**src/rtl/ram189_arbiter_pkg.sv**
```systemverilog
// Shared types and constants for the two-requester CI74F189 RAM arbiter.
package ram189_pkg;

    localparam int DEF_ADDR_W = 4;
    localparam int DEF_DATA_W = 4;

    typedef enum logic [1:0] {IDLE, SETUP, ACCESS, DONE} state_t;

    localparam logic OP_WR = 1'b1;
    localparam logic OP_RD = 1'b0;

endpackage

```
**src/rtl/ram189_arbiter_rr_arb2.sv**
```systemverilog
// Two-input round-robin grant; the pointer favours whichever requester lost the last grant.
module rr_arb2 (
    input  logic       clk,
    input  logic       rst,
    input  logic [1:0] req,
    input  logic       take,
    output logic [1:0] gnt
);

    logic ptr;

    always_comb begin
        gnt = req;
        if (req == 2'b11) begin
            gnt = ptr ? 2'b10 : 2'b01;
        end
    end

    // Granting requester 0 hands priority to requester 1 and vice versa.
    always_ff @(posedge clk) begin
        if (rst) begin
            ptr <= 1'b0;
        end else if (take) begin
            ptr <= gnt[0];
        end
    end

endmodule

```
**src/rtl/ram189_arbiter.sv**
```systemverilog
// Arbitrates two req/ack masters onto one 16x4 inverted-output RAM and sequences its pins.
module ram189_arbiter
    import ram189_pkg::*;
#(
    parameter int ACC_CYC = 1,
    parameter int ADDR_W  = DEF_ADDR_W,
    parameter int DATA_W  = DEF_DATA_W
) (
    input  logic              clk,
    input  logic              rst,
    input  logic              req0,
    input  logic              wr0,
    input  logic [ADDR_W-1:0] addr0,
    input  logic [DATA_W-1:0] wdata0,
    output logic              ack0,
    output logic [DATA_W-1:0] rdata0,
    input  logic              req1,
    input  logic              wr1,
    input  logic [ADDR_W-1:0] addr1,
    input  logic [DATA_W-1:0] wdata1,
    output logic              ack1,
    output logic [DATA_W-1:0] rdata1,
    output logic [ADDR_W-1:0] ram_a,
    output logic [DATA_W-1:0] ram_d,
    output logic              ram_cs_n,
    output logic              ram_we_n,
    input  logic [DATA_W-1:0] ram_o
);

    localparam int CNT_W = $clog2(ACC_CYC + 1);

    state_t             state;
    state_t             state_n;
    logic               take;
    logic [1:0]         gnt;
    logic               sel;
    logic               op;
    logic [CNT_W-1:0]   cnt;
    logic               cs_n_nx;
    logic               we_n_nx;

    rr_arb2 u_arb (
        .clk  (clk),
        .rst  (rst),
        .req  ({req1, req0}),
        .take (take),
        .gnt  (gnt)
    );

    // Pin levels are computed from the next state and registered, so they never glitch.
    always_comb begin
        state_n = state;
        take    = 1'b0;
        case (state)
            IDLE: begin
                if (req0 || req1) begin
                    state_n = SETUP;
                    take    = 1'b1;
                end
            end
            SETUP:   state_n = ACCESS;
            ACCESS:  if (cnt == '0) state_n = DONE;
            DONE:    state_n = IDLE;
            default: state_n = IDLE;
        endcase
        cs_n_nx = (state_n != ACCESS);
        we_n_nx = !((state_n == ACCESS) && (op == OP_WR));
    end

    always_ff @(posedge clk) begin
        if (rst) begin
            state    <= IDLE;
            sel      <= 1'b0;
            op       <= OP_RD;
            cnt      <= '0;
            ram_a    <= '0;
            ram_d    <= '0;
            ram_cs_n <= 1'b1;
            ram_we_n <= 1'b1;
            ack0     <= 1'b0;
            ack1     <= 1'b0;
            rdata0   <= '0;
            rdata1   <= '0;
        end else begin
            state    <= state_n;
            ram_cs_n <= cs_n_nx;
            ram_we_n <= we_n_nx;
            ack0     <= (state_n == DONE) && !sel;
            ack1     <= (state_n == DONE) && sel;
            if (take) begin
                sel   <= gnt[1];
                op    <= gnt[1] ? wr1 : wr0;
                ram_a <= gnt[1] ? addr1 : addr0;
                ram_d <= gnt[1] ? wdata1 : wdata0;
            end
            if (state == SETUP) begin
                cnt <= CNT_W'(ACC_CYC - 1);
            end else if ((state == ACCESS) && (cnt != '0)) begin
                cnt <= cnt - 1'b1;
            end
            // The RAM output is inverted; only the granted requester's rdata moves.
            if ((state == ACCESS) && (cnt == '0) && (op == OP_RD)) begin
                if (sel) begin
                    rdata1 <= ~ram_o;
                end else begin
                    rdata0 <= ~ram_o;
                end
            end
        end
    end

endmodule

```
**config.mk**
```make
export PLATFORM = asap7
export DESIGN_NAME = ram189_arbiter
export DESIGN_NICKNAME = d
export VERILOG_FILES = /design/src/rtl/ram189_arbiter_pkg.sv /design/src/rtl/ram189_arbiter_rr_arb2.sv /design/src/rtl/ram189_arbiter.sv
export SDC_FILE = /design/constraint.sdc
export NUM_CORES = 1
export LEC_CHECK = 0
export BUFFER_PORTS_ARGS = -buffer_cell BUFx2_ASAP7_75t_R
export CORE_ASPECT_RATIO = 1.4
export CORE_UTILIZATION = 55
export CORNER = BC
export CTS_CLUSTER_SIZE = 20
export DETAILED_ROUTE_END_ITERATION = 10
export GPL_TIMING_DRIVEN = 0
export PLACE_DENSITY_LB_ADDON = 0.25
export SLEW_MARGIN = 30
export SYNTH_ARGS = -nofsm -noshare
export SYNTH_HDL_FRONTEND = slang
export SYNTH_SLANG_ARGS = --single-unit
```
**constraint.sdc**
```tcl
# times in ps, capacitances in fF
create_clock -name clk -period 270 [get_ports clk]
set_clock_uncertainty 15 [all_clocks]
set_input_delay 54 -clock clk [delete_from_list [all_inputs] [get_ports clk]]
set_output_delay 54 -clock clk [all_outputs]
set_load 0.5 [all_outputs]
```
# --- After elaboration in Yosys (flattened, before gate mapping) ---
# Index checks and enable logic that the tools add are counted.
# W data, S select, Z words.
word_totals:
  reg_bits: 26
  input_bits: 26
op_classes:
  n_addsub: 1
  n_eq_ne: 7
  mux: 10
  bitwise: 4
  reduce_logical: 13
op_table:
  columns: ["operator", "n"]
  rows:
  - ["$eq A2 B2 Y1 const B", 5]
  - ["$mux W2", 4]
  - ["$mux W4", 2]
  - ["$pmux W2 S4", 1]
  - ["$logic_and A1 B1 Y1", 6]
  - ["$not A4 Y4", 1]
  - ["$reduce_and A2 Y1", 2]
  - ["$mux W1", 3]
  - ["$not A1 Y1", 3]
  - ["$eq A2 B1 Y1 const B", 1]
  - ["$logic_not A1 Y1", 2]
  - ["$logic_not A2 Y1", 1]
  - ["$ne A2 B2 Y1 const B", 1]
  - ["$reduce_or A2 Y1", 1]
  - ["$logic_or A1 B1 Y1", 1]
  - ["$sub A1 B1 Y1 const B", 1]

# --- Logic depth before layout (Yosys ltp) ---
logic_depth:
  word_depth: 6
  depth_mapped: 5

# --- Modules after synthesis ---
# Synthesis repeated with hierarchy kept, for this count alone.
unflattened:
  cells_unflattened: 143
  area_unflattened_um2: 18.575
modules_own_cells:
  columns: ["mod", "n_inst", "cells_each", "area_per_inst_um2", "seq_area_each_um2"]
  rows:
  - ["ram189_arbiter", 1, 135, 17.656, 7.290]
  - ["rr_arb2", 1, 8, 0.919, 0.292]

# --- Worst setup path after synthesis ---
# OpenSTA, ideal clock, no wires.
synth_timing:
  path_type: "reg2reg"
  from: "register state[0]"
  to: "register sel"
  setup_ps: 15.0
  arrival_time_ps: 122.8
  required_ps: 240.0
  slack_ps: 117.1
  stages_incl_launch_ff: 5
  synth_period_minus_slack_ps: 152.9
  cell_sequence: "DFFHQNx1 -> OA211x2 -> BUFx4f -> NOR2x1 -> OA21x2"
synth_via:
  elab_chain_cells: 2
synth_lines:
  columns: ["item", "line_no", "text"]
  rows:
  - ["start: declaration", "ram189_arbiter.sv:32", "state_t state;"]
  - ["start signal: assignment", "ram189_arbiter.sv:85", "state <= state_n;"]
  - ["$logic_not A2 Y1", "ram189_arbiter.sv:54", "case (state)"]
  - ["$mux W1", "ram189_arbiter.sv:54", null]
  - ["end signal: assignment", "ram189_arbiter.sv:91", "sel <= gnt[1];"]
  - ["end: declaration", "ram189_arbiter.sv:36", "logic sel;"]
# No other way between the ends.
# A chain may end at the register's enable or synchronous reset.

# --- Worst setup path after layout ---
layout_timing:
  from: "register ram_d[0]"
  to: "output port ram_d[0]"
layout_rtl:
  columns: ["item", "line_no", "text"]
  rows:
  - ["start: declaration", "ram189_arbiter.sv:24", "output logic [DATA_W-1:0] ram_d,"]
  - ["start signal: assignment", "ram189_arbiter.sv:94", "ram_d <= gnt[1] ? wdata1 : wdata0;"]
# No word-level cell between the ends.

==> results.txt <==
status - completed
largest net degree at the start of global routing - 16
Slew headroom - 0.800
max-capacitance violation count - 0
total track usage - 0.0772
Tcrit/Tclk final - 0.648
r2r setup slk - 99 ps
Tmin final - 175 ps
Worst EP arrival - 106 ps
hold-critical path endpoint - ack1
H-tree level count - 1
die width - 7.05 um
multi-input logic area - 9.58 sq um
GPL Wtd Cong - 0.505
fin. max-slew vios - 0
remaining antenna violation count - 0
yosys warns - 1
Initial Utilization - 0.580
worst r2r src - state[0]
Die Height - 9.07 um
Simple-Gate Fraction of Synth Area - 0.166
CP Class - reg2out
P&R area growth vs syn - 25.6%
die area - 64.0 sq um
DR pass1 iterations - 2
ANT cells - 0
busiest layer in global routing - M3
Synth Register Bits - 26
Fmax achieved - 5720 MHz
CP Data Required Time - 201 ps
post-synthesis adder-cell area fraction - 0
Cell Pwr Density - 17300 mW/mm^2
syn_area_per_cell - 0.131 sq um
CTS buffer count - 3
nets - 226
CTS clock-pin slew for the worst setup and hold paths - 34 ps
R2R cell count - 4
post-synthesis compound-gate area fraction - 0.313
RSZ-0062 raised after global routing - false
Placed Area - 24.4 sq um
Synthesized Nets - 176
CTS tree - built
first-pass GRT wire length - 641 um
static leakage - 0.0131 uW
Post-Synthesis Cells - 150
FF-to-FF End - ram_d[1]
Clock Path Buffers - 2
Routed WL - 378 um
post-CTS sizing - 0
distinct cell type count after synthesis - 23
Crit Path Max Fanout - 2
vias per cell - 5.65
design area - 24.7 sq um
DRT iter0 DRCs - 29
Peak supply drop - 6.73 mV
post-synthesis xor/xnor area fraction - 0.00816
GRT Residual Overflow - 0
hold path depth - 3
vias in the first global route - 1522
Port Buffers - 45
# setup viols final - 0
fill cell count - 192
M4 Use GR - 0.0326
final hold slack - 19.7 ps
final core occ - 0.728
CTS Root Cell - BUFx2
row count - 25
share of cells above drive strength 1 - 0.422
setup bufs post-CTS - 0
final hold vios - 0
Total Power - 428 uW
GRT M3 Usage - 0.170
vias - 1407
critical path startpoint category - flop
WL/cell - 1.52 um
Cell Area, Synth - 19.7 sq um
Final HPWL DP - 308 um
CORE AREA - 33.9 sq um
Hold Path Class - in2reg
grt M2 use - 0.141
Least-Margin Pin Slew - 64.1 ps
Residual DRC - 0
Hold-fix buffers, CTS - 0
Ports - 46
register area share after synthesis - 0.386
largest family of logic cells by synthesized area - compound AO/OA/AOI/OAI gates
clock sink total - 26
hold wc startpoint - rst
setup TNS - 0 ps
Clk Latency, worst-skew pair - 38 ps
Worst setup EP type - output port
Storage cell area - 7.58 sq um
==> flip-flops by register name (all words and copies together) (netlist names) <==
| name | count |
|---|---|
| ack0 | 1 |
| ack1 | 1 |
| cnt | 1 |
| op | 1 |
| ram_a | 4 |
| ram_cs_n | 1 |
| ram_d | 4 |
| ram_we_n | 1 |
| rdata0 | 4 |
| rdata1 | 4 |
| sel | 1 |
| state | 2 |
| u_arb.ptr | 1 |
==> per-layer routing <==
layer  wire [um]  vias up
M6             0        0
M4            34       21
M1             -      594
M2           129      716
M7             0        -
M3           197       76
M5            17        0
==> critical path, stage by stage, from the launching register on <==
cell and delay (ps):
DFFHQNx1 45, INVx1 9, BUFx2 14
==> area by class of cell <==
type,count,share of cell area
repair buffers,45,0.133
inverters,37,0.0662
multi-input cells,79,0.388
well taps,50,0.0591
plain buffers,8,0.0348
flip-flops and latches,26,0.307
clock inverters,1,0.00295
clock buffers,3,0.00886
==> per-stage QoR <==
stage	setup WS (ps)	cells
after floorplan	117	150
final	95.1	249
after global routing	91.7	249
after CTS	94.9	249
after global placement	99.3	245
after detailed placement	98.1	245
==> where the power goes <==
part	internal (uW)	switching, uW
Sequential	184	18.5
Clock	17.5	45.5
Combinational	84.8	78.0
Total	286	142
==> synthesized netlist by cell type (all sizes together) <==
library cell	instances	area (sq um)
OA21	12	1.22
AND3	2	0.175
NAND2	13	1.14
INV	37	1.63
AOI221	17	3.47
NOR2	4	0.350
OA211	1	0.117
AO211	1	0.233
DFFHQN	26	7.58
OR3	1	0.0875
XNOR2	1	0.160
OR4	4	0.408
AO21	10	0.875
OAI21	1	0.117
AOI21	1	0.117
AND4	1	0.117
BUF	8	0.860
AND2	10	0.991
==> kinds of logic (layout without fill, tap and decap cells) <==
kind of cell	after synthesis	after routing
compound gates	43	43
flops	26	26
simple gates	35	35
xor+xnor	1	1
buf+inv	45	94
==> placed cells by master, fill, tap and decap left out, drive strengths merged, types with 2 or more instances in the layout <==
| cell | synthesis | layout |
|---|---|---|
| OA21 | 12 | 12 |
| NOR2 | 4 | 4 |
| NAND2 | 13 | 13 |
| AOI221 | 17 | 17 |
| OR4 | 4 | 4 |
| AND3 | 2 | 2 |
| AND2 | 10 | 10 |
| DFFHQN | 26 | 26 |
| AO21 | 10 | 10 |
| BUF | 8 | 56 |
| INV | 37 | 38 |
==> how the worst max path moves through the flow <==
stage,slack [ps],cells past startpoint,end,from
2_1_floorplan,117,4,sel,state[0]
3_3_place_gp,99,4,ram_a[2],req1
3_5_place_dp,98,4,ram_d[1],req1
4_1_cts,95,2,ram_d[0],ram_d[0]
5_1_grt,92,2,ram_d[0],ram_d[0]
6_report,95,2,ram_d[0],ram_d[0]
Power figures use the tool's default switching activity.
